$ cat config.mk
export PLATFORM = asap7
export DESIGN_NAME = reorder_buffer
export DESIGN_NICKNAME = d
export VERILOG_FILES = /design/src/rtl/rob_pkg.sv /design/src/rtl/reorder_buffer.sv
export SDC_FILE = /design/constraint.sdc
export NUM_CORES = 1
export LEC_CHECK = 0
export ABC_AREA = 1
export CORE_MARGIN = 2
export CORE_UTILIZATION = 64
export CORNER = BC
export CTS_BUF_LIST = BUFx16f_ASAP7_75t_R
export CTS_CLUSTER_DIAMETER = 15
export CTS_CLUSTER_SIZE = 12
export DETAILED_ROUTE_END_ITERATION = 10
export DONT_BUFFER_PORTS = 1
export PLACE_DENSITY = 0.84
export SYNTH_ARGS = -nofsm -noshare
export SYNTH_HDL_FRONTEND = slang
export SYNTH_SLANG_ARGS = --single-unit
$ cat constraint.sdc
# times in ps, capacitances in fF
create_clock -name clk -period 341 [get_ports clk]
set_clock_uncertainty 10 [all_clocks]
set_input_delay 68.2 -clock clk [delete_from_list [all_inputs] [get_ports clk]]
set_output_delay 68.2 -clock clk [all_outputs]
set_load 10 [all_outputs]
$ cat src/rtl/rob_pkg.sv
// Shared definitions for the reorder buffer.
//   ROB_DEPTH / IDX_W : number of entries and index width (ROB_DEPTH = 2**IDX_W)
//   PHYS_W / ARCH_W   : physical and architectural register tag widths
//   rob_idx_t         : ROB index type
//   rob_entry_t       : one ROB entry (valid, done, has_dest, arch_rd, phys_rd, old_phys_rd)
package rob_pkg;

  localparam int ROB_DEPTH = 16;
  localparam int IDX_W     = 4;
  localparam int PHYS_W    = 6;
  localparam int ARCH_W    = 5;

  typedef logic [IDX_W-1:0] rob_idx_t;

  typedef struct packed {
    logic              valid;
    logic              done;
    logic              has_dest;
    logic [ARCH_W-1:0] arch_rd;
    logic [PHYS_W-1:0] phys_rd;
    logic [PHYS_W-1:0] old_phys_rd;
  } rob_entry_t;

endpackage

$ cat src/rtl/reorder_buffer.sv
// In-order reorder buffer placed after rename.
// Ports:
//   clk, reset            : clock, synchronous active-high reset
//   alloc_valid/ready     : allocation handshake (see below)
//   alloc_has_dest, alloc_arch_rd, alloc_phys_rd, alloc_old_phys_rd : renamed instruction
//   alloc_rob_idx         : index the presented instruction receives (tail)
//   complete_valid, complete_rob_idx : execution completion by ROB index
//   retire_valid          : one-cycle pulse per retired instruction
//   retire_free           : retired instruction had a destination
//   retire_phys_reg       : superseded physical register to free
//   retire_new_phys_reg   : committed physical register
//   retire_arch_reg       : committed architectural register
//   rob_count, rob_empty  : occupancy
//
// Handshake: an instruction is accepted on a rising edge where alloc_valid
// and alloc_ready are both high. alloc_ready depends only on registered
// occupancy (count < ROB_DEPTH) and never on alloc_valid or on a retirement
// in the same cycle, so a full buffer refuses allocation even while it
// retires. Completion and retirement have no backpressure.
//
// The widths of the parameters must agree with rob_pkg, whose entry struct
// holds the per-entry state.
module reorder_buffer #(
  parameter int ROB_DEPTH = rob_pkg::ROB_DEPTH,
  parameter int IDX_W     = rob_pkg::IDX_W,
  parameter int PHYS_W    = rob_pkg::PHYS_W,
  parameter int ARCH_W    = rob_pkg::ARCH_W
) (
  input  logic              clk,
  input  logic              reset,
  input  logic              alloc_valid,
  output logic              alloc_ready,
  input  logic              alloc_has_dest,
  input  logic [ARCH_W-1:0] alloc_arch_rd,
  input  logic [PHYS_W-1:0] alloc_phys_rd,
  input  logic [PHYS_W-1:0] alloc_old_phys_rd,
  output logic [IDX_W-1:0]  alloc_rob_idx,
  input  logic              complete_valid,
  input  logic [IDX_W-1:0]  complete_rob_idx,
  output logic              retire_valid,
  output logic              retire_free,
  output logic [PHYS_W-1:0] retire_phys_reg,
  output logic [PHYS_W-1:0] retire_new_phys_reg,
  output logic [ARCH_W-1:0] retire_arch_reg,
  output logic [IDX_W:0]    rob_count,
  output logic              rob_empty
);

  localparam logic [IDX_W:0] FULL_CNT = (IDX_W+1)'(ROB_DEPTH);

  rob_pkg::rob_entry_t entries_q [ROB_DEPTH];
  rob_pkg::rob_entry_t entries_d [ROB_DEPTH];

  logic [IDX_W-1:0] head_q, head_d;
  logic [IDX_W-1:0] tail_q, tail_d;
  logic [IDX_W:0]   count_q, count_d;

  logic              retire_valid_q, retire_valid_d;
  logic              retire_free_q, retire_free_d;
  logic [PHYS_W-1:0] retire_phys_q, retire_phys_d;
  logic [PHYS_W-1:0] retire_new_phys_q, retire_new_phys_d;
  logic [ARCH_W-1:0] retire_arch_q, retire_arch_d;

  logic alloc_fire;
  logic retire_fire;

  assign alloc_ready   = (count_q != FULL_CNT);
  assign alloc_rob_idx = tail_q;
  assign rob_count     = count_q;
  assign rob_empty     = (count_q == '0);

  assign alloc_fire  = alloc_valid && alloc_ready;
  assign retire_fire = entries_q[head_q].valid && entries_q[head_q].done;

  // Entry array update. The updates never collide on a live entry:
  // completion only lands on entries that are already valid, the tail slot
  // is never valid while allocation is possible, and a retiring head is
  // already done so a same-cycle completion to it changes nothing.
  always_comb begin
    entries_d = entries_q;
    if (complete_valid && entries_q[complete_rob_idx].valid) begin
      entries_d[complete_rob_idx].done = 1'b1;
    end
    if (retire_fire) begin
      entries_d[head_q].valid = 1'b0;
    end
    if (alloc_fire) begin
      entries_d[tail_q] = {1'b1, 1'b0, alloc_has_dest, alloc_arch_rd,
                           alloc_phys_rd, alloc_old_phys_rd};
    end
  end

  always_comb begin
    head_d  = head_q;
    tail_d  = tail_q;
    count_d = count_q;
    if (retire_fire) head_d = head_q + IDX_W'(1);
    if (alloc_fire)  tail_d = tail_q + IDX_W'(1);
    case ({alloc_fire, retire_fire})
      2'b10:   count_d = count_q + (IDX_W+1)'(1);
      2'b01:   count_d = count_q - (IDX_W+1)'(1);
      default: count_d = count_q;
    endcase
  end

  // Retire payload is registered; it holds its last value between pulses.
  always_comb begin
    retire_valid_d    = retire_fire;
    retire_free_d     = retire_free_q;
    retire_phys_d     = retire_phys_q;
    retire_new_phys_d = retire_new_phys_q;
    retire_arch_d     = retire_arch_q;
    if (retire_fire) begin
      retire_free_d     = entries_q[head_q].has_dest;
      retire_phys_d     = entries_q[head_q].old_phys_rd;
      retire_new_phys_d = entries_q[head_q].phys_rd;
      retire_arch_d     = entries_q[head_q].arch_rd;
    end
  end

  always_ff @(posedge clk) begin
    if (reset) begin
      for (int i = 0; i < ROB_DEPTH; i++) begin
        entries_q[i] <= '0;
      end
      head_q            <= '0;
      tail_q            <= '0;
      count_q           <= '0;
      retire_valid_q    <= 1'b0;
      retire_free_q     <= 1'b0;
      retire_phys_q     <= '0;
      retire_new_phys_q <= '0;
      retire_arch_q     <= '0;
    end else begin
      for (int i = 0; i < ROB_DEPTH; i++) begin
        entries_q[i] <= entries_d[i];
      end
      head_q            <= head_d;
      tail_q            <= tail_d;
      count_q           <= count_d;
      retire_valid_q    <= retire_valid_d;
      retire_free_q     <= retire_free_d;
      retire_phys_q     <= retire_phys_d;
      retire_new_phys_q <= retire_new_phys_d;
      retire_arch_q     <= retire_arch_d;
    end
  end

  assign retire_valid        = retire_valid_q;
  assign retire_free         = retire_free_q;
  assign retire_phys_reg     = retire_phys_q;
  assign retire_new_phys_reg = retire_new_phys_q;
  assign retire_arch_reg     = retire_arch_q;

endmodule

Yosys cells after proc, flatten, opt, wreduce, memory -nomap -nowiden
Index checks and enable logic that the tools add are counted.
W data, S select, Z words.
{ "word_totals": {"reg_bits": 352, "in_bits": 26, "output_inout_bits": 30} }
{ "op_classes": {"n_eq_ne": 3, "n_mux": 19, "addsub": 4, "n_reduce_logical": 8, "n_lt_le_gt_ge": 6, "bitwise_logic": 3} }
{ "ops": {"columns": ["operator", "n"], "rows": [
  ["$bwmux W320", 3],
  ["$mux W320", 3],
  ["$demux W20 S4", 3],
  ["$bmux W20 S4", 2],
  ["$mux W20", 6],
  ["$mux W19", 1],
  ["$ge A5 B5 Y1 const B", 3],
  ["$lt A5 B1 Y1 const B", 3],
  ["$not A4 Y5", 3],
  ["$pmux W5 S2", 1],
  ["$add A4 B1 Y4 const B", 2],
  ["$logic_and A1 B1 Y1", 6],
  ["$add A5 B1 Y5 const B", 1],
  ["$logic_not A5 Y1", 1],
  ["$ne A5 B5 Y1 const B", 1],
  ["$sub A5 B1 Y5 const B", 1],
  ["$eq A2 B1 Y1 const B", 1],
  ["$eq A2 B2 Y1 const B", 1],
  ["$reduce_bool A2 Y1", 1]
]} }

Depth between registers and ports, before layout
Gate-level depths: netlist (run 1).
{ "logic_depth": {"depth_word": 11, "ltp_mapped": 17, "mapped_depth_nobuf": 16} }

Worst setup path after synthesis (run 1)
No wires, ideal clock.
{ "synth_timing": {"kind": "flip-flop to flip-flop", "from": "reg count_q[4] (netlist: rob_count[4])", "to": "reg count_q[3] (netlist: rob_count[3])", "setup_slack_ps": 13.3, "arrival_time_ps": 302.3, "required_time_ps": 315.6, "setup_time_ps": 15.4, "period_less_slack_ps": 327.7, "stages_incl_launch_ff": 13, "n_path_buf": 1, "path_cell_list": "DFFHQNx1 -> INVx1 -> AND2x2 -> NOR2x2 -> BUFx2 -> NOR2x2 -> FAx1 -> INVx1 -> FAx1 -> XOR2x2 -> OA21x2 -> OAI21x1 -> NOR2x1"} }
{ "synth_via": {"elab_chain_cells": 4} }
{ "synth_lines": {"columns": ["item", "line_no", "text"], "rows": [
  ["start: declaration", "reorder_buffer.sv:56", "logic [IDX_W:0] count_q, count_d;"],
  ["start signal: assignment", "reorder_buffer.sv:140", "count_q <= count_d;"],
  ["$ne A5 B5 Y1 (*)", "reorder_buffer.sv:67", "assign alloc_ready = (count_q != FULL_CNT);"],
  ["$logic_and A1 B1 Y1 (*)", "reorder_buffer.sv:72", "assign alloc_fire = alloc_valid && alloc_ready;"],
  ["$eq A2 B1 Y1 or $eq A2 B2 Y1 (tied branches)", "reorder_buffer.sv:99", "case ({alloc_fire, retire_fire})"],
  ["$pmux W5 S2 or $reduce_bool A2 Y1 (tied branches)", null, null]
]} }
Mark *: on every way between the ends. The rest lies on a longest branch, timed or not.
A chain may end at the register's enable or synchronous reset.

Final worst setup path (run 1)
{ "layout_timing": {"from": "reg head_q[0]", "to": "reg count_q[3] (netlist: rob_count[3])"} }
{ "layout_via": {"elab_chain_cells": 7} }
{ "layout_lines": {"columns": ["item", "line_no", "text"], "rows": [
  ["start: declaration", "reorder_buffer.sv:54", "logic [IDX_W-1:0] head_q, head_d;"],
  ["start signal: assignment", "reorder_buffer.sv:126", "head_q <= '0;"],
  ["start signal: assignment", "reorder_buffer.sv:138", "head_q <= head_d;"],
  ["$not A4 Y5 (not written as such) (*)", "reorder_buffer.sv:73", "assign retire_fire = entries_q[head_q].valid && entries_q[head_q].done;"],
  ["$bmux W20 S4 (*)", "reorder_buffer.sv:73", null],
  ["$mux W20 (*) (2 in a row)", null, null],
  ["$logic_and A1 B1 Y1 (*)", "reorder_buffer.sv:73", null],
  ["$eq A2 B1 Y1 or $eq A2 B2 Y1 (tied branches)", "reorder_buffer.sv:99", null],
  ["$pmux W5 S2 or $reduce_bool A2 Y1 (tied branches)", null, null]
]} }
Mark *: on every way between the ends. The rest lies on a longest branch, timed or not. The select of a mux whose other input is x is not followed.

==> summary.txt, run 1 <==
Status
  • Outcome: finished, final reports clean

Placed design
  • Cell area after placement: 251.0 µm²
  • Routability congestion estimate: 0.5738
  • Port bufs: 0
  • Post-DP HPWL: 3.726 mm

Yosys
  • Average cell area after synthesis: 0.1268 µm²
  • Post-synth top area share: 0.4065
  • Synthesized flop and latch total: 352
  • Synth Net Count: 2,019
  • Yosys warning count: 1
  • Portion of the post-synthesis area used by sequential elements: 0.4065
  • Count of unique library cells instantiated by Yosys: 27
  • Area contributors post-synth: DFFHQNx1_ASAP7_75t_R, OA21x2_ASAP7_75t_R, AOI22x1_ASAP7_75t_R, INVx1_ASAP7_75t_R, AOI21x1_ASAP7_75t_R
  • Cell type contributing the most total cell area after synthesis: DFFHQNx1_ASAP7_75t_R
  • Post-Synthesis Cells: 1,991
  • Post-synthesis instance area: 252.5 µm²

Layout
  • Commonest cells after routing, fill and taps aside: OA21x2_ASAP7_75t_R, INVx1_ASAP7_75t_R, DFFHQNx1_ASAP7_75t_R, AOI22x1_ASAP7_75t_R, AOI21x1_ASAP7_75t_R
  • Final standard cell utilization of the core: 0.6856
  • Most common cell after layout, fill and taps aside: OA21x2_ASAP7_75t_R
  • Share of final-layout standard cells stronger than drive strength 1: 0.3724
  • Net count, final: 1,966
  • Relative area change from synthesis to final layout: 4.331%
  • Flip-flop count of the largest register, all copies and words added: 320
  • Number of antenna cells inserted: 0
  • Total non-filler cell area in the finished layout: 263.4 µm²

Worst setup path
  • Count of cells along the worst register-to-register path: 15
  • Critical Path RT: 378 ps
  • Worst setup path startpoint: head_q[0]
  • Data arrival time at the worst-slack endpoint: 366 ps
  • Worst Setup End Kind: flip-flop
  • Crit path capture: rob_count[3]
  • Register-to-Register Setup Slack: 12 ps
  • Start of the worst register-to-register path: head_q[0]
  • Critical setup path kind: flip-flop to flip-flop
  • Highest fanout seen on the critical path: 20
  • Startpoint type of the worst setup path: flip-flop
  • Reg2reg end: rob_count[3]

Detailed routing
  • Number of DRC violations after detailed routing: 0
  • Avg Vias per Cell: 8.545
  • Antenna viol nets, final: 0
  • Wirelength, routed: 5.734 mm
  • Iteration count of the initial detailed-routing pass: 4
  • Vias: 17,799
  • Number of DRC markers in iteration 0: 304
  • Routed wirelength normalized by instance count: 2.753 µm

Global route
  • Number of global-route vias before repair: 15,850
  • Maximum number of pins on one net before global-route repair: 63
  • Final global-route overflow total: 0
  • First-pass GRT wire length: 8.679 mm
  • Overall routing resource usage: 0.1189

Clocking
  • TritonCTS clock tree: built
  • CTS max path bufs: 3
  • Clock-pin slew on the worst setup and hold paths: 10 ps
  • Total clock buffers created by CTS: 35
  • Skew-Pair Late Insertion Delay: 60 ps
  • Clock sink total: 352
  • Root buffer cell: BUFx16f_ASAP7_75t_R
  • Clock H-tree levels: 2

Floorplan
  • Chip Height: 23.86 µm
  • Effective utilization at floorplan: 0.6571
  • I/O pin total: 56
  • Overall die area: 569.4 µm²
  • DIE WIDTH: 23.86 µm
  • Core box area: 384.2 µm²
  • Standard-cell row count: 72

Hold path
  • Worst min-delay path category: input port to flip-flop
  • Startpoint of the tightest hold check path: reset

Timing
  • Final TNS setup: 0 ps
  • Slew of the pin with the lowest slew margin: 134.0 ps
  • Final-report max-slew violation count: 0
  • Number of setup violations in the final report: 0
  • Highest clock rate: 3.041 GHz
  • Worst slew margin relative to its limit: 0.5814
  • Hold Violations, Final: 0
  • Time the final worst path needs with I/O delays and setup: 328.8 ps
  • Share of the clock period used by the worst path after layout: 0.9643

Run
  • Count of max-cap constraint violations: 0

Power and ir drop
  • PwrDens: 13,190 nW/µm²
  • Power, Total: 0.003474 W
  • Cell leakage power: 182.2 nW
  • Largest voltage drop on the vdd net: 4.938 mV
## kinds of logic (layout without fill, tap and decap cells)
kind of cell | Yosys count | count (layout) | share of synthesized area
compound gates | 910 | 910 | 0.4038
buf+inv | 524 | 472 | 0.1133
flops | 352 | 352 | 0.4065
simple gates | 202 | 202 | 0.07409
fa+ha+maj | 2 | 2 | 0.001617
xor+xnor | 1 | 1 | 0.0006352
## worst min-delay path by stage
stage,endpoint,depth (start not counted),slack [ps]
floorplan,entries_q[138],1,26
global placement,entries_q[298],1,27
detailed placement,entries_q[298],1,27
CTS,alloc_rob_idx[0],2,1
global route,alloc_rob_idx[0],2,3
finish,alloc_rob_idx[2],2,4
## cell type report
| class | instances | area (µm²) |
|---|---|---|
| Clock buffer | 37 | 11.87 |
| Clock inverter | 1 | 0.3208 |
| Fill cell | 1876 | 120.8 |
| Inverter | 371 | 16.55 |
| Multi-Input combinational cell | 1115 | 121.2 |
| Sequential cell | 352 | 102.6 |
| Tap cell | 144 | 4.199 |
| Timing Repair Buffer | 63 | 6.605 |
## critical path: stages, from the launching register on
cell,delay [ps]
DFFHQNx1_ASAP7_75t_R,47
BUFx10_ASAP7_75t_R,28
NOR2x1_ASAP7_75t_R,14
OAI21x1_ASAP7_75t_R,12
AOI21x1_ASAP7_75t_R,10
NOR2x1_ASAP7_75t_R,10
NAND2x1_ASAP7_75t_R,10
NAND2x2_ASAP7_75t_R,14
NOR2x2_ASAP7_75t_R,15
FAx1_ASAP7_75t_R,25
INVx1_ASAP7_75t_R,20
FAx1_ASAP7_75t_R,24
XOR2x2_ASAP7_75t_R,34
OA21x2_ASAP7_75t_R,17
OAI21x1_ASAP7_75t_R,8
NOR2x1_ASAP7_75t_R,10
## power by group
group | switching, W | leakage (nW) | internal [W] | total [W]
sequential | 0.00000857 | 58.0 | 0.00160 | 0.00161
combinational | 0.000130 | 112 | 0.000127 | 0.000257
clock | 0.000622 | 12.2 | 0.000984 | 0.00161
total | 0.000761 | 182 | 0.00271 | 0.00347
## layer usage
| metal | vias to the layer above | routed length [µm] | global-route usage | part of all wire |
|---|---|---|---|---|
| M2 | 9788 | 1934 | 0.2713 | 0.34 |
| M4 | 137 | 792 | 0.03094 | 0.14 |
| M6 | 0 | 0 | 0 | 0 |
| M1 | 6480 | - | - | - |
| M7 | - | 0 | 0 | 0 |
| M5 | 0 | 154 | 0.02307 | 0.027 |
| M3 | 1394 | 2853 | 0.2501 | 0.50 |
## cell usage after synthesis, drive strengths merged
cell / number
AND2: 13
AND3: 24
AO21: 10
AO22: 34
AOI21: 108
AOI211: 2
AOI22: 136
BUF: 153
DFFHQN: 352
FA: 2
INV: 371
NAND2: 71
NAND3: 3
NOR2: 75
OA21: 581
OA211: 1
OAI21: 38
OR4: 16
XOR2: 1
## per-stage QoR
step                      worst slack [ps]  instances  hold WS [ps]
final                                12.18       2083         3.795
after global routing                -1.307       2083         3.237
after CTS                            11.61       2082         1.113
after detailed placement             12.40       2043         27.19
after global placement               18.82       2043         27.28
after floorplan                      13.28       1991         25.59
## timing repair
action,CTS,global route
setup endpoints to repair,0,1
gates resized for setup,0,1
hold buffers,1,0
hold endpoints to repair,22,0
setup buffers,0,1
(Power assumes the default switching activity.)
==> inputs of run 2 (changes only) <==
CORE_MARGIN = default   (was 2)
TNS_END_PERCENT = 100   (was default)
==> run 2 against run 1 <==
Compared with the run above:
- sequential share of layout area about the same
- routed wire length down 2.3%
- highest routed layer unchanged
- worst setup slack worse by 2.1 ps
- largest power group unchanged
- critical path depth unchanged
==> summary.txt, run 2 (same netlist as run 1, synthesis figures left out) <==
Status
  • Outcome: finished, final reports clean

Detailed routing
  • Vias: 17,676 (-0.69%)
  • Avg Vias per Cell: 8.470 (-0.88%)
  • Iteration count of the initial detailed-routing pass: 4 (unchanged)
  • Wirelength, routed: 5.603 mm (-2.3%)
  • Number of DRC violations after detailed routing: 0 (unchanged)
  • Antenna viol nets, final: 0 (unchanged)
  • Routed wirelength normalized by instance count: 2.685 µm (-2.5%)
  • Number of DRC markers in iteration 0: 290 (-4.6%)

Timing
  • Post-route worst setup slack: 10.08 ps (-2.100 ps)
  • Number of setup violations in the final report: 0 (unchanged)
  • Worst slew margin relative to its limit: 0.5164 (-0.06494)
  • Slew of the pin with the lowest slew margin: 154.7 ps (+20.78 ps)
  • Time the final worst path needs with I/O delays and setup: 330.9 ps (+2.100 ps)
  • Hold Violations, Final: 0 (unchanged)
  • Highest clock rate: 3.022 GHz (-0.63%)
  • Final-report max-slew violation count: 0 (unchanged)
  • RSZ-0062 raised after global routing: false
  • Share of the clock period used by the worst path after layout: 0.9704 (+0.006158)
  • Hold WS: 7.496 ps (+3.701 ps)
  • Final TNS setup: 0 ps (unchanged)

Global route
  • M3 track demand over resource: 0.2905 (+0.04036)
  • First-pass GRT wire length: 8.499 mm (-2.1%)
  • Number of global-route vias before repair: 15,599 (-1.6%)
  • M2 usage in global routing: 0.3217 (+0.05036)
  • Busiest grt layer: M2
  • Maximum number of pins on one net before global-route repair: 79 (+25%)
  • Overall routing resource usage: 0.1383 (+0.01937)
  • Global routing M4 resource utilization: 0.03143 (+0.0004913)
  • Final global-route overflow total: 0 (unchanged)

Power and ir drop
  • Largest voltage drop on the vdd net: 5.818 mV (+18%)
  • PwrDens: 13,180 nW/µm² (about the same)
  • Cell leakage power: 182.5 nW (+0.13%)

Hold path
  • Worst min-delay path category: input port to flip-flop
  • Worst min-delay path endpoint: alloc_rob_idx[2]
  • Worst hold path depth: 2 (unchanged)
  • Startpoint of the tightest hold check path: reset

Clocking
  • Hold bufs inserted after CTS: 1 (unchanged)
  • Root buffer cell: BUFx16f_ASAP7_75t_R
  • Number of gates resized after CTS: 0 (unchanged)
  • Skew-Pair Late Insertion Delay: 58 ps (-2 ps)
  • Clock-pin slew on the worst setup and hold paths: 9 ps (about the same)
  • Clock H-tree levels: 2 (unchanged)
  • Total clock buffers created by CTS: 35 (unchanged)
  • Setup bufs post-CTS: 0 (unchanged)
  • TritonCTS clock tree: built
  • CTS max path bufs: 3 (unchanged)
  • Clock sink total: 352 (unchanged)

Layout
  • Net count, final: 1,968 (+0.10%)
  • Flip-flop count of the largest register, all copies and words added: 320 (unchanged)
  • Most common cell after layout, fill and taps aside: OA21x2_ASAP7_75t_R
  • Share of final-layout standard cells stronger than drive strength 1: 0.3730 (+0.0006467)
  • Commonest cells after routing, fill and taps aside: OA21x2_ASAP7_75t_R, INVx1_ASAP7_75t_R, DFFHQNx1_ASAP7_75t_R, AOI22x1_ASAP7_75t_R, AOI21x1_ASAP7_75t_R
  • Number of antenna cells inserted: 0 (unchanged)
  • Relative area change from synthesis to final layout: 4.400% (about the same)

Worst setup path
  • Start of the worst register-to-register path: head_q[0]
  • Count of cells along the worst register-to-register path: 15 (unchanged)
  • Startpoint type of the worst setup path: flip-flop
  • Critical setup path kind: flip-flop to flip-flop
  • CP max stage cell: DFFHQNx1_ASAP7_75t_R
  • Data arrival time at the worst-slack endpoint: 368 ps (+3 ps)
  • Delay of the slowest critical-path stage: 47 ps (about the same)
  • Register-to-Register Setup Slack: 10 ps (-2 ps)
  • Most frequent cell on the critical path: NOR2x1_ASAP7_75t_R
  • Critical Path RT: 378 ps (about the same)
  • Critical path buffer and inverter count: 2 (unchanged)
  • Worst Setup End Kind: flip-flop
  • Cell family with most CP delay: simple AND/OR/NAND/NOR gates
  • Highest fanout seen on the critical path: 20 (unchanged)
  • Critical-path cell list: BUFx6f -> NOR2x1 -> OAI21x1 -> AOI21x1 -> NOR2x1 -> NAND2x1 -> NAND2x2 -> NOR2x2 -> FAx1 -> INVx1 -> FAx1 -> XOR2x2 -> OA21x2 -> OAI21x1 -> NOR2x1
  • Reg2reg end: rob_count[3]

Floorplan
  • Standard-cell row count: 73 (+1.4%)
  • Chip Height: 21.86 µm (-8.4%)
  • Overall die area: 477.9 µm² (-16%)
  • I/O pin total: 56 (unchanged)
  • Core box area: 390.6 µm² (+1.7%)
  • Effective utilization at floorplan: 0.6464 (-0.01077)
  • DIE WIDTH: 21.86 µm (-8.4%)

Placed design
  • Post-DP HPWL: 3.674 mm (-1.4%)
  • Post-placement setup slack: 11.43 ps (-0.9726 ps)
  • Routability congestion estimate: 0.6059 (+5.6%)
  • Port bufs: 0 (unchanged)

Run
  • Count of max-cap constraint violations: 0 (unchanged)
run 2: stage by stage:
| stage | total power (W) | area (µm²) | utilization | cells |
|---|---|---|---|---|
| after floorplan | 0.001897 | 252.5 | - | 1991 |
| after global placement | 0.001896 | 251.3 | 0.6434 | 2048 |
| after detailed placement | 0.001899 | 251.3 | 0.6434 | 2048 |
| after CTS | 0.003466 | 263.6 | 0.6748 | 2087 |
| after global routing | 0.003522 | 263.6 | 0.6748 | 2087 |
| final | 0.003475 | 263.6 | 0.6748 | 2087 |
run 2: final cells by class:
class | instances | area (µm²)
clock buffers | 37 | 11.87
clock inverters | 1 | 0.3208
fillers | 1903 | 127.0
inverters | 371 | 16.55
multi-input cells | 1115 | 121.2
flip-flops and latches | 352 | 102.6
well taps | 146 | 4.257
repair buffers | 65 | 6.721
run 2: worst reg2reg max path: cells and delay by family (launching register included):
kind	cells	stage delay (ps)
AO/OA/AOI/OAI	4	49
XOR/XNOR	1	35
flip-flops	1	47
buffers and inverters	2	47
AND/OR/NAND/NOR	6	79
adder cells (fa/ha/maj)	2	53
run 2: where the power goes:
part | internal, W | switching (W)
clock | 0.000984 | 0.000621
sequential | 0.00160 | 0.00000847
combinational | 0.000130 | 0.000129
run 2: layer usage:
layer  vias to the layer above  wire (µm)
M7                           -          0
M4                         122        729
M5                           0        149
M2                        9773       1925
M3                        1296       2799
M1                        6485          -
M6                           0          0
run 2: worst max-delay path by stage:
stage	from	endpoint	slack (ps)	depth (start not counted)
after floorplan	rob_count[4]	rob_count[3]	13	12
after global placement	head_q[0]	rob_count[3]	18	15
after detailed placement	head_q[0]	rob_count[3]	11	15
after CTS	head_q[0]	rob_count[3]	14	15
after global routing	head_q[0]	rob_count[3]	0.9	15
final	head_q[0]	rob_count[3]	10	15
==> inputs of run 3 (changes only) <==
==> constraint.sdc (replaced) <==
# times in ps, capacitances in fF
create_clock -name clk -period 341 [get_ports clk]
set_clock_uncertainty 10 [all_clocks]
set_input_delay 17.05 -clock clk [delete_from_list [all_inputs] [get_ports clk]]
set_output_delay 17.05 -clock clk [all_outputs]
set_load 10 [all_outputs]
==> run 3 against run 2 <==
Compared with the run above:
- sequential share of layout area is 0.86 points lower
- combinational power increased by 15%
- worst setup slack better by 0.95 ps
- clock-buffer cell count decreased by 1
- largest power group unchanged
- die area unchanged
- routed wire length grew 2.4%
- total power is 1.1% higher
- critical path type unchanged
- sequential cell count unchanged
- clock power hardly changed
- maximum frequency increased by 0.29%
- hold slack got worse by 5.3 ps
==> summary.txt, run 3 (same netlist as run 1, synthesis figures left out) <==
Clocking
  • Clock H-tree levels: 2 (unchanged)
  • Root buffer cell: BUFx16f_ASAP7_75t_R
  • Clock-pin slew on the worst setup and hold paths: 9 ps (about the same)
  • Total clock buffers created by CTS: 35 (unchanged)
  • CTS max path bufs: 3 (unchanged)
  • Number of gates resized after CTS: 0 (unchanged)
  • Clock sink total: 352 (unchanged)
  • Skew-Pair Late Insertion Delay: 63 ps (+5 ps)
  • TritonCTS clock tree: built

Power and ir drop
  • Portion of total power attributed to sequential cells: 0.459 (-0.005)
  • Proportion of power drawn by the clock network: 0.457 (-0.005)
  • Net Sw Frac: 0.2288 (+0.01057)
  • Largest voltage drop on the vdd net: 6.785 mV (+17%)
  • Psw: 0.0008036 W (+6.0%)
  • Power, Total: 0.003512 W (+1.1%)
  • Cell leakage power: 186.4 nW (+2.2%)
  • Share of total power in combinational logic: 0.085 (+0.011)
  • Internal power: 0.002709 W (-0.28%)
  • PwrDens: 13,030 nW/µm² (-1.2%)

Timing
  • Worst slew margin relative to its limit: 0.5632 (+0.04681)
  • RSZ-0062 raised after global routing: false
  • Number of setup violations in the final report: 0 (unchanged)
  • Highest clock rate: 3.031 GHz (+0.29%)
  • Final-report max-slew violation count: 0 (unchanged)
  • Hold WS: 2.176 ps (-5.320 ps)
  • Share of the clock period used by the worst path after layout: 0.9677 (-0.002772)
  • Slew of the pin with the lowest slew margin: 139.8 ps (-14.98 ps)
  • Time the final worst path needs with I/O delays and setup: 330.0 ps (-0.9453 ps)
  • Final TNS setup: 0 ps (unchanged)
  • Hold Violations, Final: 0 (unchanged)

Detailed routing
  • Antenna viol nets, final: 0 (unchanged)
  • Iteration count of the initial detailed-routing pass: 4 (unchanged)
  • Avg Vias per Cell: 8.305 (-1.9%)
  • Length of routed M4 wiring: 727 µm (-0.27%)
  • Number of DRC markers in iteration 0: 309 (+6.6%)
  • Number of DRC violations after detailed routing: 0 (unchanged)
  • Wirelength, routed: 5.739 mm (+2.4%)
  • Detail Route M3 WL: 2.863 mm (+2.3%)
  • Routed wirelength normalized by instance count: 2.643 µm (-1.5%)
  • M2 layer wirelength in the final routing: 1.945 mm (+1.0%)
  • Vias: 18,030 (+2.0%)

Worst setup path
  • Critical setup path kind: flip-flop to flip-flop
  • Cell count along the critical path: 15 (unchanged)
  • Startpoint type of the worst setup path: flip-flop
  • CP max stage cell: DFFHQNx1_ASAP7_75t_R
  • Critical-path cell list: BUFx6f -> NOR2x1 -> OAI21x1 -> AOI21x1 -> NOR2x1 -> NAND2x1 -> NAND2x2 -> NOR2x2 -> FAx1 -> INVx1 -> FAx1 -> XOR2x2 -> OA21x2 -> OAI21x1 -> NOR2x1
  • Count of cells along the worst register-to-register path: 15 (unchanged)
  • Delay of the slowest critical-path stage: 48 ps (about the same)
  • Reg2reg end: rob_count[3]
  • Critical path buffer and inverter count: 2 (unchanged)
  • Cell family with most CP delay: simple AND/OR/NAND/NOR gates
  • Highest fanout seen on the critical path: 20 (unchanged)
  • Data arrival time at the worst-slack endpoint: 369 ps (about the same)
  • Most frequent cell on the critical path: NOR2x1_ASAP7_75t_R
  • Worst Setup End Kind: flip-flop
  • Critical Path RT: 380 ps (+2 ps)
  • Register-to-Register Setup Slack: 11 ps (about the same)
  • Start of the worst register-to-register path: head_q[0]

Run
  • Count of max-cap constraint violations: 0 (unchanged)

Layout
  • Net count, final: 2,051 (+4.2%)
  • Number of non-filler instances in the completed layout: 2,171 (+4.0%)
  • Area of the multi-input gates: 121.2 µm² (unchanged)
  • Number of fill cells: 1,876 (-1.4%)
  • Most common cell after layout, fill and taps aside: OA21x2_ASAP7_75t_R
  • Final standard cell utilization of the core: 0.6901 (+0.01527)
  • Flip-flop count of the largest register, all copies and words added: 320 (unchanged)
  • Number of antenna cells inserted: 0 (unchanged)
  • Relative area change from synthesis to final layout: 6.762%
  • Commonest cells after routing, fill and taps aside: OA21x2_ASAP7_75t_R, INVx1_ASAP7_75t_R, DFFHQNx1_ASAP7_75t_R, AOI22x1_ASAP7_75t_R, AOI21x1_ASAP7_75t_R
  • Share of final-layout standard cells stronger than drive strength 1: 0.3990 (+0.02601)
  • Footprint of the flip-flops and latches: 102.6 µm² (unchanged)

Floorplan
  • Chip Height: 21.86 µm (unchanged)
  • Standard-cell row count: 73 (unchanged)
  • Effective utilization at floorplan: 0.6464 (unchanged)
  • DIE WIDTH: 21.86 µm (unchanged)
  • I/O pin total: 56 (unchanged)
  • Overall die area: 477.9 µm² (unchanged)
  • Core box area: 390.6 µm² (unchanged)

Global route
  • Overall routing resource usage: 0.1423 (+0.004002)
  • Final global-route overflow total: 0 (unchanged)
  • Global routing M4 resource utilization: 0.03143 (unchanged)
  • Busiest grt layer: M2
  • M3 track demand over resource: 0.2992 (+0.008781)
  • M2 usage in global routing: 0.3247 (+0.003050)
  • Number of global-route vias before repair: 16,068 (+3.0%)
  • Maximum number of pins on one net before global-route repair: 66 (-16%)
  • First-pass GRT wire length: 8.697 mm (+2.3%)

Placed design
  • Port bufs: 0 (unchanged)
  • Routability congestion estimate: 0.6055 (about the same)
  • Post-DP HPWL: 3.656 mm (-0.50%)
  • Cell total after placement: 2,048 (unchanged)

Hold path
  • Startpoint of the tightest hold check path: reset
  • Worst hold path depth: 3 (+1)
  • Worst min-delay path category: input port to flip-flop
  • Worst min-delay path endpoint: entries_q[139]

Status
  • Outcome: finished, final reports clean
[run 3: cell types whose count changed in the layout (fill, tap and decap cells not counted)]
cell / change
BUFx3_ASAP7_75t_R: +5
BUFx6f_ASAP7_75t_R: -5
CKINVDCx12_ASAP7_75t_R: +1
BUFx2_ASAP7_75t_R: +83
INVx8_ASAP7_75t_R: +1
BUFx16f_ASAP7_75t_R: -1
[run 3: final cells by class]
class / instances / share of cell area
multi-input combinational: 1115 / 0.4498
sequential: 352 / 0.3808
tap: 146 / 0.01579
clock inverter: 3 / 0.003137
clock buffer: 36 / 0.04284
inverter: 371 / 0.06139
timing repair buffer: 148 / 0.04630
[run 3: metrics by stage]
step | instance area, µm² | setup slack [ps]
6_report | 269.6 | 11.03
5_1_grt | 269.6 | 1.957
4_1_cts | 269.6 | 14.22
3_5_place_dp | 251.0 | 14.27
3_3_place_gp | 251.0 | 18.04
2_1_floorplan | 252.5 | 13.28
[run 3: power by group through the flow]
stage	sequential [W]	combinational [W]	clock [W]
2_1_floorplan	0.00165	0.000248	0
3_3_place_gp	0.00165	0.000246	0
3_5_place_dp	0.00165	0.000249	0
4_1_cts	0.00161	0.000292	0.00160
5_1_grt	0.00161	0.000306	0.00165
6_report	0.00161	0.000298	0.00160
[run 3: worst max path at each step]
stage / startpoint / endpoint / slack, ps
finish: head_q[0] / rob_count[3] / 11
global route: head_q[0] / rob_count[3] / 2
CTS: head_q[0] / rob_count[3] / 14
detailed placement: head_q[0] / rob_count[3] / 14
global placement: head_q[0] / rob_count[3] / 18
floorplan: rob_count[4] / rob_count[3] / 13
[run 3: per-layer routing]
layer | vias to the layer above | share of wire
M6 | 2 | 0.00052
M7 | - | 0.00052
M4 | 135 | 0.13
M2 | 9913 | 0.34
M5 | 4 | 0.034
M3 | 1325 | 0.50
M1 | 6651 | -
[run 3: repair_timing]
| action | in CTS | in global routing |
|---|---|---|
| setup buffers | 0 | 0 |
| hold endpoints to repair | 331 | 0 |
| hold buffers | 84 | 0 |
[run 3: worst min-delay path: stages]
cell and delay [ps]:
BUFx2_ASAP7_75t_R 10, BUFx2_ASAP7_75t_R 40, AOI21x1_ASAP7_75t_R 12
